**config.mk**
```make
export PLATFORM = ihp-sg13g2
export DESIGN_NAME = regfile_wb_arbiter_flat
export DESIGN_NICKNAME = d
export VERILOG_FILES = /design/src/rtl/regfile_wb_arbiter_if.sv /design/src/rtl/regfile_wb_arbiter.sv /design/src/flat_wrapper.sv
export SDC_FILE = /design/constraint.sdc
export NUM_CORES = 1
export LEC_CHECK = 0
export BUFFER_PORTS_ARGS = -buffer_cell sg13g2_buf_2
export CAP_MARGIN = 20
export CELL_PAD_IN_SITES_DETAIL_PLACEMENT = 0
export CELL_PAD_IN_SITES_GLOBAL_PLACEMENT = 1
export CORE_AREA = 20 20 127 173
export CTS_BUF_LIST = sg13g2_buf_4 sg13g2_buf_8
export DETAILED_ROUTE_END_ITERATION = 10
export DIE_AREA = 0 0 147 193
export GPL_TIMING_DRIVEN = 0
export PLACE_DENSITY_LB_ADDON = 0.1
export SLEW_MARGIN = 20
export SYNTH_ARGS = -nofsm -noshare
export SYNTH_HDL_FRONTEND = slang
export SYNTH_SLANG_ARGS = --single-unit
```
**constraint.sdc**
```tcl
create_clock -name clk -period 1.3 [get_ports clk]
set_input_delay 0.065 -clock clk [delete_from_list [all_inputs] [get_ports clk]]
set_output_delay 0.065 -clock clk [all_outputs]
set_load 0.03 [all_outputs]
```
**src/rtl/regfile_wb_arbiter_if.sv**
```systemverilog
// Writeback bus between NUM_REQ writeback sources, the shared register-file write port
// and the read-port forwarding path.
interface regfile_wb_arbiter_if #(
  parameter int NUM_REQ = 3,
  parameter int ID_W    = 5,
  parameter int DATA_W  = 32
);
  logic [NUM_REQ-1:0]        req_valid;
  logic [NUM_REQ*ID_W-1:0]   req_id;
  logic [NUM_REQ*DATA_W-1:0] req_data;
  logic [NUM_REQ-1:0]        req_ready;
  logic                      stall;
  logic                      write_en;
  logic [ID_W-1:0]           write_id;
  logic [DATA_W-1:0]         write_data;
  logic [ID_W-1:0]           read1_id;
  logic [ID_W-1:0]           read2_id;
  logic                      fwd1_valid;
  logic [DATA_W-1:0]         fwd1_data;
  logic                      fwd2_valid;
  logic [DATA_W-1:0]         fwd2_data;

  modport master (
    output req_valid, req_id, req_data, stall, read1_id, read2_id,
    input  req_ready, write_en, write_id, write_data,
    input  fwd1_valid, fwd1_data, fwd2_valid, fwd2_data
  );

  modport slave (
    input  req_valid, req_id, req_data, stall, read1_id, read2_id,
    output req_ready, write_en, write_id, write_data,
    output fwd1_valid, fwd1_data, fwd2_valid, fwd2_data
  );
endinterface

```
**src/rtl/regfile_wb_arbiter.sv**
```systemverilog
// Round-robin arbiter sharing one register-file write port among NUM_REQ writeback
// sources, with a registered write stage forwarded to both read ports.
module regfile_wb_arbiter #(
  parameter int NUM_REQ = 3,
  parameter int ID_W    = 5,
  parameter int DATA_W  = 32
) (
  input logic                 clk,
  input logic                 rst,
  regfile_wb_arbiter_if.slave bus
);
  localparam int               PTR_W     = $clog2(NUM_REQ);
  localparam logic [PTR_W:0]   NUM_REQ_W = (PTR_W+1)'(NUM_REQ);
  localparam logic [PTR_W-1:0] LAST_IDX  = PTR_W'(NUM_REQ - 1);

  logic [PTR_W-1:0]   rr_ptr_r;
  logic [PTR_W-1:0]   ptr_nxt_s;
  logic [PTR_W-1:0]   grant_idx_s;
  logic [NUM_REQ-1:0] grant_s;
  logic               grant_any_s;
  logic [ID_W-1:0]    sel_id_s;
  logic [DATA_W-1:0]  sel_data_s;
  logic               write_en_r;
  logic [ID_W-1:0]    write_id_r;
  logic [DATA_W-1:0]  write_data_r;
  logic               fwd1_hit_s;
  logic               fwd2_hit_s;

  // Scan from rr_ptr upward with wrap; first valid requester wins, nothing while in reset.
  always_comb begin : grant_scan
    logic [PTR_W:0]   sum_v;
    logic [PTR_W-1:0] idx_v;
    grant_s     = {NUM_REQ{1'b0}};
    grant_idx_s = {PTR_W{1'b0}};
    grant_any_s = 1'b0;
    sum_v       = {(PTR_W+1){1'b0}};
    idx_v       = {PTR_W{1'b0}};
    for (int k = 0; k < NUM_REQ; k++) begin
      sum_v = {1'b0, rr_ptr_r} + (PTR_W+1)'(k);
      if (sum_v >= NUM_REQ_W) begin
        sum_v = sum_v - NUM_REQ_W;
      end else begin
        sum_v = sum_v;
      end
      idx_v = sum_v[PTR_W-1:0];
      if (rst && !bus.stall && !grant_any_s && bus.req_valid[idx_v]) begin
        grant_s[idx_v] = 1'b1;
        grant_idx_s    = idx_v;
        grant_any_s    = 1'b1;
      end else begin
        grant_any_s = grant_any_s;
      end
    end
  end

  // Next pointer: one past the winner, holding when nothing is granted.
  always_comb begin
    ptr_nxt_s = rr_ptr_r;
    if (grant_any_s) begin
      ptr_nxt_s = (grant_idx_s == LAST_IDX) ? {PTR_W{1'b0}} : grant_idx_s + PTR_W'(1);
    end else begin
      ptr_nxt_s = rr_ptr_r;
    end
  end

  // One-hot grant selects the winner's id/data by AND-OR.
  always_comb begin
    sel_id_s   = {ID_W{1'b0}};
    sel_data_s = {DATA_W{1'b0}};
    for (int g = 0; g < NUM_REQ; g++) begin
      sel_id_s   = sel_id_s   | (bus.req_id[g*ID_W +: ID_W]       & {ID_W{grant_s[g]}});
      sel_data_s = sel_data_s | (bus.req_data[g*DATA_W +: DATA_W] & {DATA_W{grant_s[g]}});
    end
  end

  // Round-robin pointer register.
  always_ff @(posedge clk or negedge rst) begin
    if (!rst) begin
      rr_ptr_r <= {PTR_W{1'b0}};
    end else begin
      rr_ptr_r <= ptr_nxt_s;
    end
  end

  // Write stage; x0 writes are accepted but never enabled, and reset drops a pending write.
  always_ff @(posedge clk or negedge rst) begin
    if (!rst) begin
      write_en_r   <= 1'b0;
      write_id_r   <= {ID_W{1'b0}};
      write_data_r <= {DATA_W{1'b0}};
    end else if (grant_any_s) begin
      write_en_r   <= (sel_id_s != {ID_W{1'b0}});
      write_id_r   <= sel_id_s;
      write_data_r <= sel_data_s;
    end else begin
      write_en_r   <= 1'b0;
    end
  end

  assign fwd1_hit_s = write_en_r && (bus.read1_id == write_id_r) && (bus.read1_id != {ID_W{1'b0}});
  assign fwd2_hit_s = write_en_r && (bus.read2_id == write_id_r) && (bus.read2_id != {ID_W{1'b0}});

  assign bus.req_ready  = grant_s;
  assign bus.write_en   = write_en_r;
  assign bus.write_id   = write_id_r;
  assign bus.write_data = write_data_r;
  assign bus.fwd1_valid = fwd1_hit_s;
  assign bus.fwd1_data  = fwd1_hit_s ? write_data_r : {DATA_W{1'b0}};
  assign bus.fwd2_valid = fwd2_hit_s;
  assign bus.fwd2_data  = fwd2_hit_s ? write_data_r : {DATA_W{1'b0}};
endmodule

```
**src/flat_wrapper.sv**
```systemverilog
// flat-port wrapper written by rule: the top's interface ports become plain ports
module regfile_wb_arbiter_flat 
#(
  parameter int NUM_REQ = 3,
  parameter int ID_W    = 5,
  parameter int DATA_W  = 32
)
  (clk, rst, bus_req_valid, bus_req_id, bus_req_data, bus_stall, bus_read1_id, bus_read2_id, bus_req_ready, bus_write_en, bus_write_id, bus_write_data, bus_fwd1_valid, bus_fwd1_data, bus_fwd2_valid, bus_fwd2_data);
  regfile_wb_arbiter_if #(.NUM_REQ(NUM_REQ), .ID_W(ID_W), .DATA_W(DATA_W)) bus_i ();
  input logic clk;
  input logic rst;
  input wire logic [$bits(bus_i.req_valid)-1:0] bus_req_valid;
  input wire logic [$bits(bus_i.req_id)-1:0] bus_req_id;
  input wire logic [$bits(bus_i.req_data)-1:0] bus_req_data;
  input wire logic [$bits(bus_i.stall)-1:0] bus_stall;
  input wire logic [$bits(bus_i.read1_id)-1:0] bus_read1_id;
  input wire logic [$bits(bus_i.read2_id)-1:0] bus_read2_id;
  output wire logic [$bits(bus_i.req_ready)-1:0] bus_req_ready;
  output wire logic [$bits(bus_i.write_en)-1:0] bus_write_en;
  output wire logic [$bits(bus_i.write_id)-1:0] bus_write_id;
  output wire logic [$bits(bus_i.write_data)-1:0] bus_write_data;
  output wire logic [$bits(bus_i.fwd1_valid)-1:0] bus_fwd1_valid;
  output wire logic [$bits(bus_i.fwd1_data)-1:0] bus_fwd1_data;
  output wire logic [$bits(bus_i.fwd2_valid)-1:0] bus_fwd2_valid;
  output wire logic [$bits(bus_i.fwd2_data)-1:0] bus_fwd2_data;
  assign bus_i.req_valid = bus_req_valid;
  assign bus_i.req_id = bus_req_id;
  assign bus_i.req_data = bus_req_data;
  assign bus_i.stall = bus_stall;
  assign bus_i.read1_id = bus_read1_id;
  assign bus_i.read2_id = bus_read2_id;
  assign bus_req_ready = bus_i.req_ready;
  assign bus_write_en = bus_i.write_en;
  assign bus_write_id = bus_i.write_id;
  assign bus_write_data = bus_i.write_data;
  assign bus_fwd1_valid = bus_i.fwd1_valid;
  assign bus_fwd1_data = bus_i.fwd1_data;
  assign bus_fwd2_valid = bus_i.fwd2_valid;
  assign bus_fwd2_data = bus_i.fwd2_data;
  regfile_wb_arbiter #(.NUM_REQ(NUM_REQ), .ID_W(ID_W), .DATA_W(DATA_W)) u_core (.clk(clk), .rst(rst), .bus(bus_i));
endmodule
```
==> results_dict.tcl, run 1 <==
set metrics [dict create \
    outcome "complete, but fails checks" \
    violations "setup timing" \
    r2r_setup_slack_ns 0.08 \
    hold_slack_ns 0.0732 \
    wl_metal3_um 7860 \
    crit_fanout 8 \
    required_ns 1.24 \
    drt_iter0_markers 147 \
    syn_inst 316 \
    postSynthNetCount 443 \
    drv_cap 0 \
    wl_per_cell_um 32.9 \
    synthTopCellsByArea "dfrbpq_1 (42%), and2_1 (13%), a22oi_1 (9.2%)" \
    slew_headroom 0.898 \
    synth_commonest_cells "and2_1 (65), nand2_1 (45), a22oi_1 (40), dfrbpq_1 (40), nand3_1 (37)" \
    seq_area_frac_synth 0.416 \
    nWellTaps 0 \
    cts_buffer_depth 2 \
    dp_hpwl_um 16700 \
    synth_top_area_cell "dfrbpq_1" \
    final_nets 738 \
    track_usage 0.0928 \
    grt_pass1_vias 3366 \
    min_from "bus_req_data[4]" \
    dp.cells 578 \
    holdPathEnd "u_core.bus.write_data[4]" \
    drv_fanout 0 \
    rsz0062_at_grt "yes" \
    antenna_found_initial 0 \
    synth_most_common_cell "and2_1" \
    hold_buffers 0 \
    layout_setup_ws_ns -0.0351 \
    finalCritPeriodShare 1.03 \
    syn2layout_area_growth_pct 88.8 \
    ys_types 30 \
    tritoncts "done" \
    drive_above_1_share 0.537 \
    initial_core_util 0.300 \
    crit_arrival_ns 1.27 \
    grt-ovfl-total 0 \
    htreeDepth 3 \
    numCtsBuffers 9 \
    yosysWarnings 1 \
    coreArea_sq_um 15700 \
    hp-class "in2reg" \
    cp-start-kind "flip-flop" \
    avgSynthCellArea_sq_um 14.9 \
    port_buffers 233 \
    holdPathStages 3 \
    grt_pass1_wl_um 27400 \
    drv_slew 0 \
    clk_latency_ns 0.18 \
    antenna_left 0 \
    ios 234 \
    clock_sinks 40 \
    rr_worst_depth 8 \
    clkTransAtPathRegs_ns 0.03 \
    grt_max_degree 9 \
    antenna_cells 0 \
    route.metal4.wl_um 128 \
    rr_startpoint "u_core.rr_ptr_r[0]" \
    synth.top_cell.area_share 0.416 \
    clock_skew_ns 0.00259 \
    ys_ff_latch 40 \
    dpl_cell_area_sq_um 7040 \
    p_leak_nw 531 \
    ir_drop_mv 7.81 \
    fp-row-count 39 \
    die_h_um 193 \
    drc 0 \
    synth_area_sq_um 4710 \
    endpoint_kind "primary output" \
    powerDensity_nw_per_um2 482 \
    routabilityCongestion 0.589 \
    wl_metal2_um 12000 \
    ys.flop_type "dfrbpq_1" \
    finalInstanceArea_sq_um 8900 \
    reg2reg_to "u_core.bus.write_id[1]" \
    die_area_sq_um 28400 \
    root_buffer "buf_8" \
    hold_violations 0 \
    instances_no_fill 609 \
    setup_viol 27 \
    clock.fmax_mhz 749 \
    wirelength_um 20000 \
    worst_pin_slew_ns 0.255 \
    via_per_inst 5.28 \
    via_count 3217 \
    power_w 0.00429 \
    crit_type "reg2out" \
    die_width_um 147 \
    fin_crit_ns 1.34 \
    dr.pass1.iters 4 \
    fin_tns_setup_ns -0.245 \
]
## metal layers
| metal | vias up | track usage | share of wire |
|---|---|---|---|
| Metal5 | - | 0 | 0 |
| Metal3 | 31 | 0.130 | 0.39 |
| Metal2 | 1470 | 0.258 | 0.60 |
| Metal1 | 1716 | - | - |
| Metal4 | 0 | 0 | 0.0064 |
## metrics by stage
stage	setup slack, ns	util
detailed placement	-0.888	0.448
floorplan	0.0990	-
global route	-0.127	0.567
CTS	-0.101	0.513
global placement	-0.428	0.435
finish	-0.0351	0.567
## repair_timing
item	CTS	global route
cloned	0	0
setup endpoints to repair	96	88
setup buffers	14	10
pin swaps	8	14
hold endpoints to repair	0	0
gates resized for setup	118	83
## cells by family after synthesis
kind of cell    count (synthesis)  share of synthesized area
buf+inv                        24                     0.0697
simple gates                  191                      0.368
compound gates                 53                      0.122
xor+xnor                        8                     0.0246
flops                          40                      0.416
## worst max-delay path, stage by stage, from the launching register on
cell and delay (ns):
dfrbpq_2 0.21, xnor2_1 0.10, nand3_1 0.13, nor3_2 0.13, buf_8 0.11, buf_8 0.07, buf_16 0.07, buf_16 0.07
and2_1 0.10, buf_4 0.11
## layout by cell type, fill, tap and decap left out, drive strengths merged
cell type	Yosys	layout
a21o	3	3
nor3	4	4
or2	1	1
a21oi	4	4
a22oi	40	40
and2	65	65
nor2b	2	2
nor4	2	2
nand2b	1	1
xor2	3	3
nand3b	2	2
inv	1	1
or4	1	1
nand3	37	37
o21ai	4	4
nand2	73	73
buf	23	316
a221oi	2	2
dfrbpq	40	40
and4	1	1
nor2	2	2
xnor2	5	5
## report_power, final
part | total [W] | switching [W] | internal [W]
registers | 0.00223 | 0.000184 | 0.00204
clock network | 0.000840 | 0.000332 | 0.000508
logic | 0.00122 | 0.000664 | 0.000556
total | 0.00429 | 0.00118 | 0.00311
## layout make-up
type	instances	area, sq um
plain buffers	22	521
flip-flops and latches	40	1970
multi-input cells	252	2450
inverters	1	5.44
clock buffers	9	212
repair buffers	285	3740
fillers	873	6810
## flip-flops by register name (all words and copies together), names as in the netlist
register               count
u_core.bus.write_data     32
u_core.bus.write_en        1
u_core.bus.write_id        5
u_core.rr_ptr_r            2
## worst max path at each step
stage	from	endpoint	slack, ns	cells after the start
detailed placement	rst	u_core.bus.write_data[2]	-0.89	11
floorplan	u_core.bus.write_id[4]	bus_fwd2_data[0]	0.1	6
global route	u_core.bus.write_id[3]	bus_fwd1_data[0]	-0.13	9
finish	u_core.bus.write_id[3]	bus_fwd2_data[2]	-0.04	9
CTS	u_core.bus.write_id[2]	bus_fwd1_data[13]	-0.10	8
global placement	rst	u_core.bus.write_data[0]	-0.43	8
Note: power is estimated with default switching activity, not from simulation.
==> run 2, diff against run 1 <==
- SKIP_LAST_GASP: default -> 1
==> results_dict.tcl, run 2 (synthesized netlist as in run 1, its figures left out) <==
set metrics [dict create \
    cts_buffer_depth 2 \
    drv_fanout 0 \
    grt-ovfl-total 0 \
    coreArea_sq_um 15700 \
    slowest_delay_ns 0.21 \
    worst_pin_slew_ns 0.250 \
    pre_cts_ws_ns -0.888 \
    layout_setup_ws_ns -0.0344 \
    antenna_left 0 \
    dpl_cell_area_sq_um 7040 \
    initial_core_util 0.300 \
    mostFrequentLayoutCell "buf_2" \
    crit_type "reg2out" \
    final_nets 738 \
    worst_path_max_delay_cell "dfrbpq_2" \
    largest_register_ffs 32 \
    drv_slew 0 \
    finalInstanceArea_sq_um 8900 \
    die_area_sq_um 28400 \
    setup_viol 27 \
    violations "setup timing" \
    path_delay_family "buffers and inverters" \
    crit_chain "xnor2_1 > nand3_1 > nor3_2 > buf_8 > buf_8 > buf_16 > buf_16 > and2_1 > buf_4" \
    clk_latency_ns 0.18 \
    root_buffer "buf_8" \
    outcome "complete, but fails checks" \
    die_h_um 193 \
    grt_pass1_wl_um 27400 \
    via_per_inst 5.31 \
    numCtsBuffers 9 \
    ir_drop_mv 7.81 \
    via_count 3234 \
    crit_fanout 8 \
    port_buffers 233 \
    hold_slack_ns 0.0739 \
    antenna_found_initial 0 \
    fin_tns_setup_ns -0.248 \
    clock.fmax_mhz 749 \
    tritoncts "done" \
    clock_sinks 40 \
    p_leak_nw 531 \
    antenna_cells 0 \
    hold_violations 0 \
    powerDensity_nw_per_um2 482 \
    cp-start-kind "flip-flop" \
    required_ns 1.24 \
    htreeDepth 3 \
    nWellTaps 0 \
    fin_crit_ns 1.33 \
    routabilityCongestion 0.589 \
    drc 0 \
    hold_buffers 0 \
    drive_above_1_share 0.534 \
    wirelength_um 20000 \
    track_usage 0.0927 \
    finalCritPeriodShare 1.03 \
    crit_arrival_ns 1.27 \
    die_width_um 147 \
    grt_max_degree 9 \
    clkTransAtPathRegs_ns 0.03 \
    slew_headroom 0.900 \
    fp-row-count 39 \
    syn2layout_area_growth_pct 88.7 \
    clock_skew_ns 0.00261 \
    ios 234 \
    drt_iter0_markers 140 \
    dr.pass1.iters 4 \
    drv_cap 0 \
    final_cell_mix "buf_2 (176), buf_8 (74), and2_1 (63)" \
    wl_per_cell_um 32.8 \
    dp_hpwl_um 16700 \
    grt_pass1_vias 3364 \
    rsz0062_at_grt "yes" \
    endpoint_kind "primary output" \
    hp-class "in2reg" \
    crit_buf_inv 5 \
]
## run 2: through the flow
step                total power, W  std cells  utilization
detailed placement         0.00331        578        0.448
finish                     0.00429        609        0.566
floorplan                  0.00277        316            -
global route               0.00448        609        0.566
CTS                        0.00423        600        0.512
global placement           0.00327        549        0.435
## run 2: per-layer routing
layer	GRT usage	up-vias	wire length, um
Metal4	0	0	209
Metal2	0.257	1487	11900
Metal3	0.130	31	7890
Metal5	0	-	0
Metal1	-	1716	-
## run 2: layout make-up
| class | instances | area (sq um) |
|---|---|---|
| multi-input combinational | 252 | 2450 |
| buffer | 22 | 521 |
| timing repair buffer | 285 | 3740 |
| fill | 873 | 6810 |
| clock buffer | 9 | 212 |
| inverter | 1 | 5.44 |
| sequential | 40 | 1970 |
## run 2: final timing paths
path                                            from                        end  slack, ns  depth (start not counted)
max                           u_core.bus.write_id[3]           bus_fwd2_data[2]      -0.03                          9
min                                  bus_req_data[4]   u_core.bus.write_data[4]       0.07                          3
max reg2reg                       u_core.rr_ptr_r[0]  u_core.bus.write_data[22]       0.08                          8
min reg2reg                u_core.bus.write_data[27]  u_core.bus.write_data[27]       0.32                          2
max in group asynchronous                        rst  u_core.bus.write_data[12]       0.62                          3
min in group asynchronous                        rst   u_core.bus.write_data[2]       0.13                          1
## run 2: power breakdown
group / switching (W) / internal [W]
Sequential: 0.000184 / 0.00204
Clock: 0.000331 / 0.000508
Combinational: 0.000664 / 0.000555
Total: 0.00118 / 0.00311
## run 2: timing repair
item / CTS / global route
resized for setup: 116 / 83
setup buffers: 14 / 10
pin swaps: 8 / 14
endpoints found under the setup margin: 96 / 89
## run 2: worst register-to-register path, delay by kind of cell (launching register included)
kind / cells / stage delay [ns]
AO/OA/AOI/OAI: 2 / 0.23
flip-flops: 1 / 0.20
buffers and inverters: 3 / 0.40
AND/OR/NAND/NOR: 3 / 0.27
==> run 3, diff against run 2 <==
--- a/config.mk
+++ b/config.mk
@@ -7,2 +7,3 @@
 export LEC_CHECK = 0
+export ABC_AREA = 1
 export BUFFER_PORTS_ARGS = -buffer_cell sg13g2_buf_2
@@ -11,6 +12,6 @@
 export CELL_PAD_IN_SITES_GLOBAL_PLACEMENT = 1
-export CORE_AREA = 20 20 127 173
+export CORE_AREA = 20 20 133 181
 export CTS_BUF_LIST = sg13g2_buf_4 sg13g2_buf_8
 export DETAILED_ROUTE_END_ITERATION = 10
-export DIE_AREA = 0 0 147 193
+export DIE_AREA = 0 0 153 201
 export GPL_TIMING_DRIVEN = 0
==> constraint.sdc (replaced) <==
create_clock -name clk -period 1.3 [get_ports clk]
set_input_delay 0.195 -clock clk [delete_from_list [all_inputs] [get_ports clk]]
set_output_delay 0.195 -clock clk [all_outputs]
set_load 0.03 [all_outputs]
==> results_dict.tcl, run 3 <==
set metrics [dict create \
    port_buffers 233 \
    wl_per_cell_um 30.6 \
    numCtsBuffers 9 \
    p_leak_nw 528 \
    hp-class "in2reg" \
    multi_input_area_sq_um 3070 \
    antenna_found_initial 0 \
    drt_iter0_markers 179 \
    clk_latency_ns 0.18 \
    swShare 0.359 \
    drc 0 \
    rsz0062_at_grt "yes" \
    final_cell_mix "buf_2 (171), nand2_1 (119), buf_8 (98)" \
    synth_top_area_cell "dfrbpq_1" \
    seq_area_frac_synth 0.375 \
    htreeDepth 3 \
    die_width_um 153 \
    tritoncts "done" \
    drive_above_1_share 0.588 \
    dp.cells 697 \
    cp-start-kind "flip-flop" \
    rr_startpoint "u_core.rr_ptr_r[1]" \
    antenna_cells 0 \
    dr.pass1.iters 4 \
    wirelength_um 24100 \
    drv_slew 0 \
    die_area_sq_um 30800 \
    ir_drop_mv 34.0 \
    required_ns 1.11 \
    yosysWarnings 1 \
    syn2layout_area_growth_pct 125 \
    clock_sinks 40 \
    reg2reg_to "u_core.bus.write_en" \
    routabilityCongestion 0.606 \
    syn_inst 435 \
    coreArea_sq_um 17500 \
    clkPwrFrac 0.081 \
    power_w 0.0105 \
    setup_viol 108 \
    root_buffer "buf_8" \
    nFillCells 821 \
    avgSynthCellArea_sq_um 12.0 \
    synth_commonest_cells "nand2_1 (154), nor2_1 (76), inv_1 (46), dfrbpq_1 (40), nand4_1 (32)" \
    switchingPower_w 0.00376 \
    via_per_inst 5.16 \
    antenna_left 0 \
    final_nets 916 \
    track_usage 0.101 \
    hold_violations 0 \
    fin_util 0.673 \
    worst_pin_slew_ns 0.263 \
    clock.fmax_mhz 611 \
    via_count 4059 \
    cts_buffer_depth 2 \
    synthTopCellsByArea "dfrbpq_1 (37%), nand2_1 (21%), nor2_1 (11%)" \
    register_area_sq_um 1970 \
    synth_area_sq_um 5230 \
    crit_arrival_ns 1.44 \
    dp_hpwl_um 17800 \
    holdPathStages 3 \
    fin_crit_ns 1.64 \
    synth.top_cell.area_share 0.375 \
    instances_no_fill 787 \
    ys.flop_type "dfrbpq_1" \
    die_h_um 201 \
    slew_headroom 0.895 \
    crit_fanout 4 \
    drv_cap 0 \
    clock_skew_ns 0.00239 \
    ios 234 \
    violations "setup timing" \
    grt_pass1_vias 4174 \
    largest_register_ffs 32 \
    endpoint_kind "primary output" \
    r2r_setup_slack_ns -0.33 \
    crit_type "reg2out" \
    fp-row-count 41 \
    clkTransAtPathRegs_ns 0.03 \
    holdPathEnd "u_core.bus.write_data[12]" \
    synth_most_common_cell "nand2_1" \
    nWellTaps 0 \
    grt-ovfl-total 0 \
    grt_pass1_wl_um 33400 \
    hold_buffers 0 \
    finalCritPeriodShare 1.26 \
    layout_setup_ws_ns -0.336 \
    mostFrequentLayoutCell "buf_2" \
    drv_fanout 0 \
    pwr-share-seq 0.280 \
    powerDensity_nw_per_um2 891 \
    p_comb_frac 0.639 \
    grt_max_degree 9 \
    rr_worst_depth 16 \
    min_from "bus_req_data[12]" \
    outcome "complete, but fails checks" \
    initial_core_util 0.299 \
    ys_types 25 \
    ys_ff_latch 40 \
    intPower_w 0.00672 \
    postSynthNetCount 562 \
]
run 3: power by group through the flow:
| stage | Sequential [W] | Combinational (W) | Clock [W] |
|---|---|---|---|
| CTS | 0.00293 | 0.00606 | 0.000864 |
| global placement | 0.00292 | 0.00367 | 0 |
| detailed placement | 0.00294 | 0.00379 | 0 |
| finish | 0.00294 | 0.00669 | 0.000852 |
| floorplan | 0.00337 | 0.00192 | 0 |
| global route | 0.00300 | 0.00711 | 0.000917 |
run 3: through the flow:
stage	hold slack, ns	TNS [ns]	instance area [sq um]	setup WS, ns
after floorplan	0.292	-0.217	5370	-0.00752
after global placement	0.340	-30.17	7480	-0.717
after detailed placement	0.341	-47.63	7690	-1.06
after CTS	0.196	-17.67	10900	-0.325
after global routing	0.198	-28.80	11800	-0.459
final	0.209	-18.58	11800	-0.336
run 3: logic make-up after synthesis:
family | after synthesis | share of synthesized area
flip-flops | 40 | 0.375
XOR/XNOR | 5 | 0.0139
buffers and inverters | 73 | 0.119
AO/OA/AOI/OAI | 19 | 0.0388
AND/OR/NAND/NOR | 298 | 0.454
run 3: critical path: stages (launching register included):
cell      delay (ns)
dfrbpq_2        0.21
inv_4           0.04
nor2_2          0.10
buf_1           0.10
nand2b_1        0.07
nand2_2         0.05
nor2b_2         0.04
nor2_2          0.10
nand3_1         0.13
nand2_2         0.07
buf_8           0.08
buf_16          0.07
buf_16          0.06
buf_16          0.06
buf_16          0.06
run 3: area by class of cell:
class                           instances  share of cell area
Inverter                               50              0.0273
Sequential cell                        40               0.168
Buffer                                 21              0.0634
Timing Repair Buffer                  345               0.462
Clock buffer                            9              0.0180
Multi-Input combinational cell        322               0.261
run 3: how the worst max path moves through the flow:
stage | start | to | slack (ns) | cells after the start
floorplan | u_core.bus.write_id[3] | bus_fwd1_data[10] | -0.008 | 8
global placement | rst | u_core.bus.write_en | -0.72 | 13
detailed placement | rst | bus_req_ready[0] | -1.06 | 15
CTS | u_core.rr_ptr_r[1] | bus_req_ready[0] | -0.32 | 15
global route | u_core.rr_ptr_r[1] | bus_req_ready[2] | -0.46 | 14
finish | u_core.rr_ptr_r[1] | bus_req_ready[2] | -0.34 | 14
run 3: metal layers:
metal,wire length [um],GRT usage,vias to the layer above,part of all wire
Metal2,13100,0.268,1845,0.54
Metal3,10300,0.152,102,0.43
Metal1,-,-,2112,-
Metal5,0,0,-,0
Metal4,743,0.00121,0,0.031
run 3: repair_timing:
| action | 4_1_cts | 5_1_grt |
|---|---|---|
| gates resized for setup | 321 | 102 |
| endpoints found under the setup margin | 108 | 109 |
| hold endpoints to repair | 0 | 0 |
| pin swaps | 49 | 47 |
| setup buffers | 89 | 28 |
